<file path="src/rtl/rv32_pkg.sv">
`default_nettype none
// ============================================================================
// Module      : rv32_pkg
// Description : Shared types and constants for the RV32 fetch front end.
//               fetch_state_t  - fetch controller state encoding
//               INST_ALIGN_MASK - clears the byte-offset bits of a PC
// Revision    : 1.0 - initial release
// ============================================================================
package rv32_pkg;

    typedef enum logic [1:0] {
        BOOT  = 2'd0,
        FETCH = 2'd1,
        FLUSH = 2'd2,
        FAULT = 2'd3
    } fetch_state_t;

    localparam logic [31:0] INST_ALIGN_MASK = 32'hFFFF_FFFC;

    // Buffer entry layout: {fault, pc[31:0], data[31:0]}
    localparam int FETCH_ENTRY_W = 65;

endpackage : rv32_pkg
`default_nettype wire

</file>
<file path="src/rtl/rv32_mod_fetch_fifo.sv">
`default_nettype none
// ============================================================================
// Module      : rv32_mod_fetch_fifo
// Description : Instruction buffer between memory responses and the decoder.
//               Entries are {fault, pc, data}. The head entry is visible on
//               rd_data whenever empty is low. flush empties the buffer at the
//               end of the cycle and overrides any write or read in it.
// Ports       : clk, rst_n          - clock, async active-low reset
//               flush              - synchronous empty request
//               wr_en, wr_data     - push one entry (caller guarantees space)
//               rd_en              - pop the head entry
//               rd_data, empty     - head entry, buffer empty flag
//               count              - number of stored entries
// Revision    : 1.0 - initial release
// ============================================================================
module rv32_mod_fetch_fifo
    import rv32_pkg::*;
#(
    parameter int FIFO_DEPTH = 2
) (
    input  logic                          clk,
    input  logic                          rst_n,
    input  logic                          flush,
    input  logic                          wr_en,
    input  logic [FETCH_ENTRY_W-1:0]      wr_data,
    input  logic                          rd_en,
    output logic [FETCH_ENTRY_W-1:0]      rd_data,
    output logic                          empty,
    output logic [$clog2(FIFO_DEPTH):0]   count
);

    localparam int c_AW = $clog2(FIFO_DEPTH);

    logic [FETCH_ENTRY_W-1:0] r_mem [FIFO_DEPTH];
    logic [c_AW:0]            r_wr_ptr;
    logic [c_AW:0]            r_rd_ptr;

    // Pointers carry one extra wrap bit so full and empty are distinguishable.
    always_ff @(posedge clk or negedge rst_n) begin
        if (!rst_n) begin
            r_wr_ptr <= '0;
            r_rd_ptr <= '0;
        end else if (flush) begin
            r_wr_ptr <= '0;
            r_rd_ptr <= '0;
        end else begin
            if (wr_en) r_wr_ptr <= r_wr_ptr + 1'b1;
            if (rd_en) r_rd_ptr <= r_rd_ptr + 1'b1;
        end
    end

    // Storage needs no reset: contents are only observed when not empty.
    always_ff @(posedge clk) begin
        if (wr_en && !flush) r_mem[r_wr_ptr[c_AW-1:0]] <= wr_data;
    end

    assign rd_data = r_mem[r_rd_ptr[c_AW-1:0]];
    assign empty   = (r_wr_ptr == r_rd_ptr);
    assign count   = r_wr_ptr - r_rd_ptr;

endmodule : rv32_mod_fetch_fifo
`default_nettype wire

</file>
<file path="src/rtl/rv32_mod_fetch_controller.sv">
`default_nettype none
// ============================================================================
// Module      : rv32_mod_fetch_controller
// Description : RV32 instruction fetch controller. Issues sequential word
//               fetches under a credit limit, buffers in-order responses with
//               their PC, handles redirects (flush + stale-response drain) and
//               bus errors (FAULT until redirected).
// Ports       : clk, rst_n                       - clock, async active-low reset
//               redirect_valid, redirect_pc      - new fetch target
//               mem_req_valid/ready/addr         - fetch request channel
//               mem_rsp_valid/data/error         - in-order response channel
//               inst_valid/ready/data/pc/fault   - decoder channel
//               busy                             - not idle in FETCH
//               stall_cycles                     - only with RV32_FETCH_PERF_CNT_EN
// Options     : `define RV32_FETCH_PERF_CNT_EN adds the stall_cycles counter.
// Revision    : 1.0 - initial release
// ============================================================================
module rv32_mod_fetch_controller
    import rv32_pkg::*;
#(
    parameter int          FIFO_DEPTH = 2,
    parameter logic [31:0] RESET_PC   = 32'h0000_0000
) (
    input  logic        clk,
    input  logic        rst_n,
    input  logic        redirect_valid,
    input  logic [31:0] redirect_pc,
    output logic        mem_req_valid,
    input  logic        mem_req_ready,
    output logic [31:0] mem_req_addr,
    input  logic        mem_rsp_valid,
    input  logic [31:0] mem_rsp_data,
    input  logic        mem_rsp_error,
    output logic        inst_valid,
    input  logic        inst_ready,
    output logic [31:0] inst_data,
    output logic [31:0] inst_pc,
    output logic        inst_fault,
    output logic        busy
`ifdef RV32_FETCH_PERF_CNT_EN
    ,
    output logic [31:0] stall_cycles
`endif
);

    localparam int               c_CW      = $clog2(FIFO_DEPTH) + 1;
    localparam logic [c_CW:0]    c_DEPTH_L = (c_CW + 1)'(FIFO_DEPTH);

    fetch_state_t             r_state;
    fetch_state_t             w_state_next;
    logic [31:0]              r_pc;
    logic [c_CW-1:0]          r_outstanding;
    logic [c_CW-1:0]          r_stale;
    logic [c_CW-1:0]          w_outstanding_next;
    logic [c_CW-1:0]          w_stale_next;
    logic [c_CW:0]            w_credit_used;
    logic                     w_req_fire;
    logic                     w_rsp_live;
    logic [31:0]              w_rsp_pc;
    logic                     w_fifo_empty;
    logic [c_CW-1:0]          w_fifo_count;
    logic [FETCH_ENTRY_W-1:0] w_fifo_rd_data;
    logic                     w_inst_pop;

    assign w_req_fire = mem_req_valid & mem_req_ready;

    // A response is stale if a redirect is happening now or older stale
    // responses are still ahead of it (responses are strictly in order).
    assign w_rsp_live = mem_rsp_valid & ~redirect_valid & (r_stale == '0);

    // Non-stale requests are consecutive words ending just below r_pc, so the
    // oldest one sits outstanding*4 below it. With nothing outstanding the
    // response can only belong to the request accepted this very cycle.
    assign w_rsp_pc = r_pc - {{(30 - c_CW){1'b0}}, r_outstanding, 2'b00};

    assign w_credit_used = {1'b0, r_outstanding} + {1'b0, w_fifo_count};

    // ------------------------------------------------------------------------
    // Request / stale bookkeeping
    // ------------------------------------------------------------------------
    always_comb begin
        w_outstanding_next = r_outstanding;
        w_stale_next       = r_stale;
        if (redirect_valid) begin
            // Everything still in flight becomes stale, minus a response
            // arriving right now (it is discarded this cycle).
            w_outstanding_next = '0;
            w_stale_next       = r_outstanding + r_stale - c_CW'(mem_rsp_valid);
        end else begin
            if (w_req_fire) w_outstanding_next = w_outstanding_next + c_CW'(1);
            if (w_rsp_live) w_outstanding_next = w_outstanding_next - c_CW'(1);
            if (mem_rsp_valid && (r_stale != '0)) w_stale_next = r_stale - c_CW'(1);
        end
    end

    always_ff @(posedge clk or negedge rst_n) begin
        if (!rst_n) begin
            r_pc          <= RESET_PC;
            r_outstanding <= '0;
            r_stale       <= '0;
        end else begin
            r_outstanding <= w_outstanding_next;
            r_stale       <= w_stale_next;
            if (redirect_valid)  r_pc <= redirect_pc & INST_ALIGN_MASK;
            else if (w_req_fire) r_pc <= r_pc + 32'd4;
        end
    end

    // ------------------------------------------------------------------------
    // FSM: state register
    // ------------------------------------------------------------------------
    always_ff @(posedge clk or negedge rst_n) begin
        if (!rst_n) r_state <= BOOT;
        else        r_state <= w_state_next;
    end

    // ------------------------------------------------------------------------
    // FSM: next state
    // ------------------------------------------------------------------------
    always_comb begin
        w_state_next = r_state;
        if (redirect_valid) begin
            w_state_next = (w_stale_next != '0) ? FLUSH : FETCH;
        end else begin
            case (r_state)
                BOOT:    w_state_next = FETCH;
                FETCH:   if (w_rsp_live && mem_rsp_error) w_state_next = FAULT;
                FLUSH:   if (w_stale_next == '0)          w_state_next = FETCH;
                FAULT:   w_state_next = FAULT;
                default: w_state_next = BOOT;
            endcase
        end
    end

    // ------------------------------------------------------------------------
    // FSM: outputs
    // ------------------------------------------------------------------------
    always_comb begin
        mem_req_valid = (r_state == FETCH) && !redirect_valid && (w_credit_used < c_DEPTH_L);
        mem_req_addr  = r_pc;
        busy          = (r_state != FETCH) || (r_outstanding != '0) || (r_stale != '0);
        inst_valid    = !w_fifo_empty;
        inst_fault    = inst_valid ? w_fifo_rd_data[64]    : 1'b0;
        inst_pc       = inst_valid ? w_fifo_rd_data[63:32] : 32'd0;
        inst_data     = inst_valid ? w_fifo_rd_data[31:0]  : 32'd0;
    end

    assign w_inst_pop = inst_valid & inst_ready;

    rv32_mod_fetch_fifo #(
        .FIFO_DEPTH (FIFO_DEPTH)
    ) u_fifo (
        .clk     (clk),
        .rst_n   (rst_n),
        .flush   (redirect_valid),
        .wr_en   (w_rsp_live),
        .wr_data ({mem_rsp_error, w_rsp_pc, mem_rsp_data}),
        .rd_en   (w_inst_pop),
        .rd_data (w_fifo_rd_data),
        .empty   (w_fifo_empty),
        .count   (w_fifo_count)
    );

`ifdef RV32_FETCH_PERF_CNT_EN
    logic [31:0] r_stall_cycles;

    always_ff @(posedge clk or negedge rst_n) begin
        if (!rst_n) begin
            r_stall_cycles <= '0;
        end else if (!inst_valid && ((r_state == FETCH) || (r_state == FLUSH))
                     && (r_stall_cycles != 32'hFFFF_FFFF)) begin
            r_stall_cycles <= r_stall_cycles + 32'd1;
        end
    end

    assign stall_cycles = r_stall_cycles;
`endif

endmodule : rv32_mod_fetch_controller
`default_nettype wire
</file>
<file path="config.mk">
export PLATFORM = asap7
export DESIGN_NAME = rv32_mod_fetch_controller
export DESIGN_NICKNAME = d
export VERILOG_FILES = /design/src/rtl/rv32_pkg.sv /design/src/rtl/rv32_mod_fetch_fifo.sv /design/src/rtl/rv32_mod_fetch_controller.sv
export SDC_FILE = /design/constraint.sdc
export NUM_CORES = 1
export LEC_CHECK = 0
export BUFFER_PORTS_ARGS = -buffer_cell BUFx4_ASAP7_75t_R
export CAP_MARGIN = 20
export CELL_PAD_IN_SITES_DETAIL_PLACEMENT = 0
export CELL_PAD_IN_SITES_GLOBAL_PLACEMENT = 1
export CORE_ASPECT_RATIO = 0.5
export CORE_MARGIN = 1
export CORE_UTILIZATION = 35
export CORNER = TC
export CTS_CLUSTER_DIAMETER = 15
export DETAILED_ROUTE_END_ITERATION = 8
export PLACE_DENSITY = 0.79
export SLEW_MARGIN = 15
export SYNTH_ARGS = -nofsm -noshare
export SYNTH_HDL_FRONTEND = slang
export SYNTH_SLANG_ARGS = --single-unit
</file>
<file path="constraint.sdc">
# times in ps, capacitances in fF
create_clock -name clk -period 380 [get_ports clk]
set_clock_uncertainty 20 [all_clocks]
set_input_delay 114 -clock clk [delete_from_list [all_inputs] [get_ports clk]]
set_output_delay 114 -clock clk [all_outputs]
set_load 10 [all_outputs]
</file>
## Yosys cells after proc, flatten, opt, wreduce, memory -nomap -nowiden

Memory sizes are Yosys's and may differ from the RTL's.
Cells that the tools add are included.

- Register bits: 42
- Bits in writable memories: 130
- Memories: 1

- Add/subtract/negate cells: 11
- Order comparisons: 1
- Equality and inequality tests: 7
- Multiplexer cells: 22
- Bitwise operators: 5
- Reduce and logical (&&, ||, !) cells: 19

Memories:

| name | depth | width | read ports | clocked after memory_dff | wr ports | RTL line | RTL |
|---|---|---|---|---|---|---|---|
| u_fifo.r_mem | 2 | 65 | 1 | 0 | 1 | rv32_mod_fetch_fifo.sv:34 | `logic [FETCH_ENTRY_W-1:0] r_mem [FIFO_DEPTH];` |

Operator list:

| kind | count |
|---|---|
| $mux W32 | 4 |
| $add A32 B3 Y32 const B | 1 |
| $sub A32 B4 Y32 | 1 |
| $mux W2 | 14 |
| $reduce_bool A2 Y1 | 6 |
| $pmux W2 S4 | 1 |
| $add A2 B1 Y2 const B | 3 |
| $logic_not A2 Y1 | 3 |
| $ne A3 B3 Y1 const B | 2 |
| $logic_and A1 B1 Y1 | 5 |
| $and A1 B1 Y1 | 4 |
| $eq A2 B2 Y1 const B | 2 |
| $sub A2 B1 Y2 const B | 2 |
| $add A2 B2 Y3 | 1 |
| $lt A3 B2 Y1 const B | 1 |
| $mux W1 | 3 |
| $add A2 B2 Y2 | 1 |
| $eq A2 B1 Y1 const B | 1 |
| $eq A2 B2 Y1 | 1 |
| $logic_not A1 Y1 | 2 |
| $logic_or A1 B1 Y1 | 2 |
| $ne A2 B1 Y1 const B | 1 |
| $reduce_and A2 Y1 | 1 |
| $sub A2 B1 Y2 | 1 |
| 2 further kinds | 2 |

## Logic depth before layout (Yosys ltp)

Gate-level depths: netlist of run 1.

- Depth after elaboration: 10
- Gate-level depth with buffers: 10
- Depth with buffers taken out: 9

## Modules after synthesis

Synthesis of run 1 repeated with hierarchy kept, for this count alone.

- Cell total of the unflattened synthesis: 1185
- Area, all modules: 143.263 um^2

By module, submodules not included:

| module | instances | cells an instance | area an instance (um^2) |
|---|---|---|---|
| rv32_mod_fetch_fifo | 1 | 749 | 91.519 |
| rv32_mod_fetch_controller | 1 | 436 | 51.744 |

## Worst setup path before layout of run 1

Ideal clock, no wire load.

- Path type: flip-flop to flip-flop
- Start: register r_pc[3] (netlist: mem_req_addr[3])
- End: memory u_fifo.r_mem[0][63]
- Library setup time: 20.0 ps
- Arrival time: 423.7 ps
- Slack: -83.7 ps
- Cell stages (with the launch flop): 9
- Clock period less this slack: 463.7 ps
- Cell sequence: DFFASRHQNx1 > INVx1 > FAx1 > AND5x1 > AND5x1 > AND3x1 > AND5x1 > XNOR2x2 > AO21x1

- Cells in the longest elaborated chain, start to end: 1

RTL lines:

| item | RTL line | RTL |
|---|---|---|
| start, declared | rv32_mod_fetch_controller.sv:51 | `logic [31:0] r_pc;` |
| start signal, assigned | rv32_mod_fetch_controller.sv:104 | `if (redirect_valid) r_pc <= redirect_pc & INST_ALIGN_MASK;` |
| start signal, assigned | rv32_mod_fetch_controller.sv:105 | `else if (w_req_fire) r_pc <= r_pc + 32'd4;` |
| $sub A32 B4 Y32 | rv32_mod_fetch_controller.sv:74 | `assign w_rsp_pc = r_pc - {{(30 - c_CW){1'b0}}, r_outstanding, 2'b00};` |
| end, declared | rv32_mod_fetch_fifo.sv:34 |  |

No other way between the ends.

## Worst setup path in the final report of run 1

- Start: register u_fifo.r_rd_ptr[1]
- End: output port mem_req_valid

- Cells in the longest elaborated chain, start to end: 4

RTL lines:

| item | RTL line | RTL |
|---|---|---|
| start, declared | rv32_mod_fetch_fifo.sv:36 | `logic [c_AW:0] r_rd_ptr;` |
| start signal, assigned | rv32_mod_fetch_fifo.sv:48 | `if (rd_en) r_rd_ptr <= r_rd_ptr + 1'b1;` |
| $sub A2 B2 Y2 | rv32_mod_fetch_fifo.sv:59 | `assign count = r_wr_ptr - r_rd_ptr;` |
| $add A2 B2 Y3 | rv32_mod_fetch_controller.sv:76 | `assign w_credit_used = {1'b0, r_outstanding} + {1'b0, w_fifo_count};` |
| $lt A3 B2 Y1 | rv32_mod_fetch_controller.sv:139 | `mem_req_valid = (r_state == FETCH) && !redirect_valid && (w_credit_used < c_DEPTH_L);` |
| $logic_and A1 B1 Y1 | rv32_mod_fetch_controller.sv:139 |  |
| end, declared | rv32_mod_fetch_controller.sv:28 | `output logic mem_req_valid,` |

No other way between the ends.

==> results of run 1 <==
-- critical path: stages, from the launching register on --
cell	delay, ps
DFFASRHQNx1	71
XOR2x2	41
AND4x1	35
AO21x1	25
AND4x2	39
BUFx6f	24
-- sequential cells by signal, indices dropped and copies added, names as in the netlist --
| signal | count |
|---|---|
| u_fifo.r_rd_ptr | 2 |
| r_outstanding | 2 |
| u_fifo.r_mem | 126 |
| u_fifo.r_wr_ptr | 2 |
| mem_req_addr | 30 |
| r_stale | 2 |
| r_state | 2 |
-- layer usage --
layer,track usage,routed length (um),vias up
M4,0.0280,268,155
M3,0.163,1490,604
M7,0,0,-
M6,0,0,0
M2,0.170,1110,5192
M5,0.0236,139,0
M1,-,-,3779
-- stage by stage --
stage          setup slack, ps  TNS [ps]  hold WS, ps
4_1_cts                  -79.6     -4716         26.7
3_3_place_gp              2.23         0         47.2
3_5_place_dp              1.16         0         47.0
6_report                 -74.0     -4505         30.7
5_1_grt                  -87.3     -5441         29.0
2_1_floorplan            -25.9      -260         45.8
-- area by class of cell --
cell class	count	area [um2]	area share
Timing Repair Buffer	254	29.2	0.176
Clock inverter	11	2.03	0.0122
Multi-Input combinational cell	647	66.1	0.397
Tap cell	123	3.59	0.0216
Clock buffer	21	6.59	0.0397
Sequential cell	166	51.9	0.312
Inverter	108	4.88	0.0294
Tie cell	44	1.92	0.0116
-- kinds of logic after synthesis --
group,synth area share
AO/OA/AOI/OAI,0.218
flip-flops,0.404
adder cells (fa/ha/maj),0.00159
buffers and inverters,0.0901
XOR/XNOR,0.0537
other,0.000681
AND/OR/NAND/NOR,0.232
-- cells in the mapped netlist (all sizes together) (6+ instances only) --
cell	number	area share
AND3	21	0.014
XNOR2	42	0.052
AO21	156	0.11
DFFASRHQN	40	0.12
NOR2	140	0.095
OR3	12	0.0082
OA211	70	0.064
OR4	13	0.010
BUF	90	0.053
AND2	20	0.014
OAI21	6	0.0054
AO32	11	0.010
OR2	10	0.0068
OA21	12	0.0095
INV	108	0.037
AND4	20	0.016
AO221	7	0.0079
DFFHQN	126	0.29
NAND2	80	0.054
AND5	6	0.0054
-- worst paths after layout --
path,start,endpoint,slack (ps),cells past startpoint
min in group clk,redirect_pc[5],mem_req_addr[5]$_DFFE_PN0P_,38,3
min,rst_n,mem_req_addr[5]$_DFFE_PN0P_,31,1
max in group asynchronous,rst_n,mem_req_addr[18]$_DFFE_PN0P_,275,1
max,u_fifo.r_rd_ptr[1]$_DFFE_PN0P_,mem_req_valid,-74,5
min reg2reg,u_fifo.r_mem[1][35]$_DFFE_PP_,u_fifo.r_mem[1][35]$_DFFE_PP_,48,2
max reg2reg,r_outstanding[0]$_DFF_PN0_,u_fifo.r_mem[1][63]$_DFFE_PP_,-19,10
-- where the power goes --
part	internal (uW)	switching [uW]	total, uW	leakage, uW
logic	860	1020	1880	0.106
registers	910	182	1090	0.0358
clock network	391	251	642	0.0120
total	2160	1450	3610	0.154
-- what timing repair did --
item / in CTS / in global routing
hold endpoints to repair: 0 / 0
pin swaps: 3 / 21
setup buffers: 8 / 16
gates resized for setup: 121 / 42
cloned: 1 / 1
endpoints found under the setup margin: 70 / 90
==> flow_metrics.env, run 1 <==
export IMPL_setup_viol_count_final=80
export IMPL_root_buffer="BUFx8"
export IMPL_place_inst=1316
export IMPL_p_leak_uw=0.154
export IMPL_max_cap_violations=0
export IMPL_final_cell_mix="AO21x1, NOR2x1, DFFHQNx1"
export IMPL_drt_iter0_drc=228
export IMPL_grt_max_degree=41
export IMPL_dpl_cell_area_um2=151
export IMPL_drcViolationCount=0
export IMPL_p_total_uw=3610
export IMPL_cts_htree_levels=4
export IMPL_antenna_cells=0
export IMPL_rsz0062_at_grt="true"
export IMPL_drive_gt1_frac=0.366
export IMPL_required_ps=246
export IMPL_area_delta_synth_final_pct=29.4
export IMPL_clk_path_buf_depth=2
export IMPL_hpwl_um=2190
export IMPL_cp_start_kind="flop"
export IMPL_cts_tree="built"
export IMPL_synth_seq_area_share=0.404
export IMPL_synth_avg_cell_area_um2=0.127
export IMPL_power_density_mw_per_mm2=21700
export IMPL_endpoint_kind="output port"
export IMPL_finalMaxSlewViolations=0
export IMPL_async_flop_share=0.241
export IMPL_avgViaCountPerCell=7.08
export IMPL_outcome="complete, but fails checks"
export IMPL_relSlewSlack=0.662
export IMPL_fin_ws_ps=-74.0
export IMPL_clk_latency_ps=84
export IMPL_yosys_warnings=1
export IMPL_vias=9730
export IMPL_die_area_um2=452
export IMPL_cts_sinks=166
export IMPL_hold_class="in2async"
export IMPL_io_pins=171
export IMPL_fillerInstances=1747
export IMPL_violations="negative setup slack"
export IMPL_synthesis_area_um2=128
export IMPL_grt_overflow=0
export IMPL_synth_seq_cells=166
export IMPL_cts_buffers=17
export IMPL_worstMarginPinSlew_ps=108
export IMPL_fp_dieH_um=15.5
export IMPL_min_period_over_period=1.19
export IMPL_post_drt_wl_per_cell_um=2.19
export IMPL_ant_nets=0
export IMPL_cts_hold_buf=0
export IMPL_mostFrequentLayoutCell="AO21x1"
export IMPL_start_util=0.359
export IMPL_path_clk_slew_ps=15
export IMPL_wl_um=3010
export IMPL_first_pass_iters=4
export IMPL_worstSetupPathType="reg2out"
export IMPL_grt_pass1_wl_um=4590
export IMPL_final_cells=1374
export IMPL_die_w_um=29.1
export IMPL_synth_main_ff_cell="DFFHQNx1"
export IMPL_fmax_ghz=2.20
export IMPL_port_buffers=164
export IMPL_critical_path_max_fanout=3
export IMPL_fin_crit_ps=454
export IMPL_grtUsageTotal=0.0791
export IMPL_arrival_ps=320
export IMPL_nets=1310
export IMPL_finalHoldViolCount=0
export IMPL_finalWeightedCongestion=0.548
export IMPL_finish_utilization=0.464
export IMPL_num_rows=49
export IMPL_vdd_drop_max_v=0.00957
export IMPL_fin_area_um2=166
export IMPL_ys_types=35
export IMPL_first_global_vias=8958
export IMPL_netlist_instances=1013
export IMPL_coreArea_um2=358
(Power assumes the default switching activity.)
==> run 2: changes to the inputs <==
--- a/config.mk
+++ b/config.mk
@@ -5,7 +5,7 @@
 export SDC_FILE = /design/constraint.sdc
 export NUM_CORES = 1
 export LEC_CHECK = 0
-export BUFFER_PORTS_ARGS = -buffer_cell BUFx4_ASAP7_75t_R
+export BUFFER_PORTS_ARGS = -buffer_cell BUFx2_ASAP7_75t_R
 export CAP_MARGIN = 20
 export CELL_PAD_IN_SITES_DETAIL_PLACEMENT = 0
 export CELL_PAD_IN_SITES_GLOBAL_PLACEMENT = 1
==> flow_metrics.env, run 2 (synthesized netlist as in run 1, its figures left out) <==
export IMPL_finalMaxSlewViolations=0
export IMPL_finalHoldViolCount=0
export IMPL_nets=1313
export IMPL_multi_input_area_um2=65.8
export IMPL_outcome="complete, but fails checks"
export IMPL_violations="negative setup slack"
export IMPL_grt_pass1_wl_um=4600
export IMPL_clk_latency_ps=88
export IMPL_p_leak_uw=0.150
export IMPL_mostFrequentLayoutCell="AO21x1"
export IMPL_worstMarginPinSlew_ps=181
export IMPL_place_ws_ps=-1.23
export IMPL_clk_path_buf_depth=2
export IMPL_largest_reg_flops=126
export IMPL_relSlewSlack=0.433
export IMPL_grtUsageTotal=0.0790
export IMPL_vdd_drop_max_v=0.00850
export IMPL_rsz0062_at_grt="true"
export IMPL_cts_tree="built"
export IMPL_seq_area_um2=51.9
export IMPL_cts_hold_buf=0
export IMPL_min_period_over_period=1.20
export IMPL_required_ps=246
export IMPL_crit_path_cell_trace="XOR2x2 -> AND4x1 -> AO21x1 -> AND4x2 -> BUFx6f"
export IMPL_clkPwrFrac=0.177
export IMPL_cts_buffers=17
export IMPL_crit_slowest_cell="DFFASRHQNx1"
export IMPL_ant_nets=0
export IMPL_p_sw_frac=0.400
export IMPL_seqPwrFrac=0.304
export IMPL_wl_um=2990
export IMPL_cts_sinks=166
export IMPL_cp_top_family="simple AND/OR/NAND/NOR gates"
export IMPL_area_delta_synth_final_pct=26.9
export IMPL_setup_tns_ps=-4702
export IMPL_hold_class="in2reg"
export IMPL_drive_gt1_frac=0.365
export IMPL_vias=9852
export IMPL_coreArea_um2=358
export IMPL_cp_start_kind="flop"
export IMPL_p_switching_uw=1430
export IMPL_cts_htree_levels=4
export IMPL_max_stage_delay_ps=71
export IMPL_drcViolationCount=0
export IMPL_avgViaCountPerCell=7.15
export IMPL_final_cell_mix="AO21x1, NOR2x1, DFFHQNx1"
export IMPL_endpoint_kind="output port"
export IMPL_fillerInstances=1756
export IMPL_fp_dieH_um=15.5
export IMPL_port_buffers=164
export IMPL_worstSetupPathType="reg2out"
export IMPL_num_rows=49
export IMPL_first_pass_iters=4
export IMPL_arrival_ps=322
export IMPL_post_drt_wl_per_cell_um=2.17
export IMPL_critical_path_max_fanout=3
export IMPL_setup_viol_count_final=80
export IMPL_finalWeightedCongestion=0.557
export IMPL_root_buffer="BUFx8"
export IMPL_fmax_ghz=2.19
export IMPL_fin_ws_ps=-75.6
export IMPL_first_global_vias=8972
export IMPL_crit_buf_inv=1
export IMPL_die_area_um2=452
export IMPL_grt_max_degree=51
export IMPL_die_w_um=29.1
export IMPL_combPwrFrac=0.519
export IMPL_drt_iter0_drc=184
export IMPL_antenna_cells=0
export IMPL_p_total_uw=3580
export IMPL_fin_crit_ps=456
export IMPL_grt_overflow=0
export IMPL_io_pins=171
export IMPL_power_density_mw_per_mm2=22000
export IMPL_hpwl_um=2160
export IMPL_path_clk_slew_ps=15
export IMPL_max_cap_violations=0
export IMPL_power_internal_uw=2150
export IMPL_start_util=0.359
run 2: cell count changes in the layout (fill, tap and decap cells not counted), moves of 4 or more:
cell,delta
BUFx2,+94
BUFx3,+7
BUFx4,-98
NAND2x1,+4
NAND2x2,-4
run 2: final cells by class:
class                      instances  area share
sequential                       166       0.318
tie                               44      0.0118
clock inverter                     9     0.00805
tap                              123      0.0220
multi-input combinational        647       0.404
timing repair buffer             257       0.165
clock buffer                      23      0.0416
inverter                         108      0.0296
run 2: path summary, 6_finish.rpt:
check	end	from	cells past startpoint	slack (ps)
max	mem_req_valid	u_fifo.r_rd_ptr[1]$_DFFE_PN0P_	5	-76
min	mem_req_addr[21]$_DFFE_PN0P_	redirect_pc[21]	2	29
max reg2reg	u_fifo.r_mem[1][63]$_DFFE_PP_	r_outstanding[0]$_DFF_PN0_	10	-15
min reg2reg	u_fifo.r_mem[1][34]$_DFFE_PP_	u_fifo.r_mem[1][34]$_DFFE_PP_	2	48
max in group asynchronous	r_state[0]$_DFFE_PN0P_	rst_n	1	255
min in group asynchronous	u_fifo.r_wr_ptr[1]$_DFFE_PN0P_	rst_n	1	42
run 2: power by group through the flow:
stage / Sequential (uW) / Clock [uW] / Combinational, uW
after detailed placement: 1110 / 0 / 1620
after global placement: 1110 / 0 / 1610
after CTS: 1090 / 638 / 1850
after global routing: 1100 / 657 / 1930
final: 1090 / 633 / 1860
after floorplan: 1090 / 0 / 1350
run 2: through the flow:
step	cells	area, um2	hold WS [ps]	util
after floorplan	1055	131	45.8	-
after global placement	1318	146	47.3	0.409
after detailed placement	1318	146	47.8	0.409
after CTS	1362	161	31.7	0.451
after global routing	1377	163	26.0	0.456
final	1377	163	28.9	0.456
run 2: metal layers:
layer	wire, um	vias up	track usage
M1	-	3785	-
M2	1090	5306	0.168
M3	1460	593	0.160
M4	269	168	0.0286
M5	162	0	0.0287
M6	0	0	0
M7	0	-	0
run 2: what timing repair did:
action                     4_1_cts  5_1_grt
hold endpoints to repair         0        0
pin swaps                        7       10
setup buffers                   11       14
gates cloned                     1        1
setup endpoints to repair       74       95
gates resized for setup        221       10
run 2: worst register-to-register path, delay by kind of cell, from the launching register on:
| kind | cells | stage delay (ps) |
|---|---|---|
| XOR/XNOR | 1 | 37 |
| AO/OA/AOI/OAI | 1 | 21 |
| AND/OR/NAND/NOR | 5 | 180 |
| buffers and inverters | 2 | 34 |
| adder cells (fa/ha/maj) | 1 | 30 |
| flip-flops | 1 | 64 |
==> run 3: changes to the inputs <==
==> constraint.sdc (replaced) <==
# times in ps, capacitances in fF
create_clock -name clk -period 380 [get_ports clk]
set_clock_uncertainty 20 [all_clocks]
set_input_delay 19 -clock clk [delete_from_list [all_inputs] [get_ports clk]]
set_output_delay 19 -clock clk [all_outputs]
set_load 10 [all_outputs]
==> flow_metrics.env, run 3 (synthesized netlist as in run 1, its figures left out) <==
export IMPL_hold_class="in2reg"
export IMPL_cts_htree_levels=4
export IMPL_first_pass_iters=5
export IMPL_finalWeightedCongestion=0.550
export IMPL_mostFrequentLayoutCell="BUFx2"
export IMPL_first_global_vias=10400
export IMPL_clk_path_buf_depth=2
export IMPL_violations="negative setup slack"
export IMPL_whs_ps=1.63
export IMPL_m3_length_um=1630
export IMPL_io_pins=171
export IMPL_required_ps=341
export IMPL_fp_dieH_um=15.5
export IMPL_port_buffers=164
export IMPL_fmax_ghz=2.42
export IMPL_fin_crit_ps=412
export IMPL_final_cell_mix="BUFx2, AO21x1, NOR2x1"
export IMPL_rr_endpoint="mem_req_addr[15]$_DFFE_PN0P_"
export IMPL_worstSetupPathType="reg2out"
export IMPL_fin_area_um2=178
export IMPL_post_drt_wl_per_cell_um=1.97
export IMPL_drt_iter0_drc=224
export IMPL_largest_reg_flops=126
export IMPL_finalMaxSlewViolations=0
export IMPL_num_rows=49
export IMPL_critical_path_max_fanout=68
export IMPL_ant_nets=0
export IMPL_avgViaCountPerCell=6.74
export IMPL_start_util=0.359
export IMPL_drive_gt1_frac=0.481
export IMPL_rsz0062_at_grt="true"
export IMPL_reg2reg_depth=9
export IMPL_grtUsageTotal=0.0840
export IMPL_wl_m2_um=1120
export IMPL_wl_um=3190
export IMPL_cp_start_kind="flop"
export IMPL_p_leak_uw=0.156
export IMPL_coreArea_um2=358
export IMPL_cts_tree="built"
export IMPL_antenna_cells=0
export IMPL_path_clk_slew_ps=14
export IMPL_arrival_ps=373
export IMPL_finish_utilization=0.498
export IMPL_r2r_start="u_fifo.r_rd_ptr[0]$_DFFE_PN0P_"
export IMPL_area_delta_synth_final_pct=38.8
export IMPL_setup_worst_path_end="inst_data[20]"
export IMPL_vdd_drop_max_v=0.00950
export IMPL_root_buffer="BUFx8"
export IMPL_vias=10900
export IMPL_die_area_um2=452
export IMPL_min_period_over_period=1.09
export IMPL_worstMarginPinSlew_ps=256
export IMPL_cts_sinks=166
export IMPL_dpl_cell_area_um2=144
export IMPL_cts_buffers=17
export IMPL_endpoint_kind="output port"
export IMPL_finalHoldViolCount=0
export IMPL_relSlewSlack=0.201
export IMPL_grt_pass1_wl_um=4990
export IMPL_place_inst=1301
export IMPL_max_cap_violations=0
export IMPL_die_w_um=29.1
export IMPL_drcViolationCount=0
export IMPL_setup_tns_ps=-522
export IMPL_grt_max_degree=69
export IMPL_r2r_setup_slack_ps=-6
export IMPL_setup_viol_count_final=28
export IMPL_power_density_mw_per_mm2=20500
export IMPL_crit_path_start="u_fifo.r_rd_ptr[0]$_DFFE_PN0P_"
export IMPL_wl_m4_um=270
export IMPL_final_cells=1623
export IMPL_nets=1559
export IMPL_fin_ws_ps=-32.4
export IMPL_outcome="complete, but fails checks"
export IMPL_grt_overflow=0
export IMPL_clk_latency_ps=81
export IMPL_hpwl_um=2100
## run 3: cell type report
cell class | count | area (um2)
clock buffers | 29 | 8.21
clock inverters | 3 | 0.539
fillers | 1715 | 180
inverters | 108 | 4.80
multi-input cells | 647 | 66.6
flip-flops and latches | 166 | 51.9
well taps | 123 | 3.59
tie cells | 44 | 1.92
repair buffers | 503 | 40.7
## run 3: worst min path at each step
stage,from,to,slack (ps),cells after the start
floorplan,rst_n,mem_req_addr[10]$_DFFE_PN0P_,-22,0
global placement,redirect_pc[21],mem_req_addr[21]$_DFFE_PN0P_,23,2
detailed placement,redirect_pc[21],mem_req_addr[21]$_DFFE_PN0P_,23,2
CTS,redirect_pc[21],mem_req_addr[21]$_DFFE_PN0P_,-15,5
global route,redirect_pc[7],mem_req_addr[7]$_DFFE_PN0P_,0.6,5
finish,redirect_pc[7],mem_req_addr[7]$_DFFE_PN0P_,2,5
## run 3: power breakdown
group          internal [uW]  switching [uW]  total (uW)
Combinational            819            1030        1850
Clock                    463             231         695
Sequential               912             198        1110
Total                   2190            1460        3650
## run 3: timing repair
| action | in CTS | in global routing |
|---|---|---|
| hold endpoints to repair | 146 | 9 |
| hold buffers | 269 | 9 |
| setup endpoints to repair | 67 | 78 |
| setup buffers | 4 | 8 |
| gates cloned | 0 | 1 |
| pin swaps | 2 | 38 |
| gates resized for setup | 53 | 88 |
## run 3: routing by layer
layer / share of wire / GRT usage / up-vias
M1: - / - / 4278
M2: 0.35 / 0.172 / 5862
M3: 0.51 / 0.179 / 618
M4: 0.085 / 0.0264 / 175
M5: 0.052 / 0.0313 / 0
M6: 0 / 0 / 0
M7: 0 / 0 / -
## run 3: worst max-delay path, stage by stage (launching register included)
cell and delay (ps):
DFFASRHQNx1 73, INVx3 17, BUFx16f 27, OA211x2 71, BUFx6f 26
## run 3: per-stage QoR
step / worst slack [ps] / total power [uW]
finish: -32.4 / 3650
global route: -21.8 / 3750
CTS: 0.0768 / 3540
detailed placement: 4.80 / 2710
global placement: 8.05 / 2690
floorplan: -25.9 / 2440
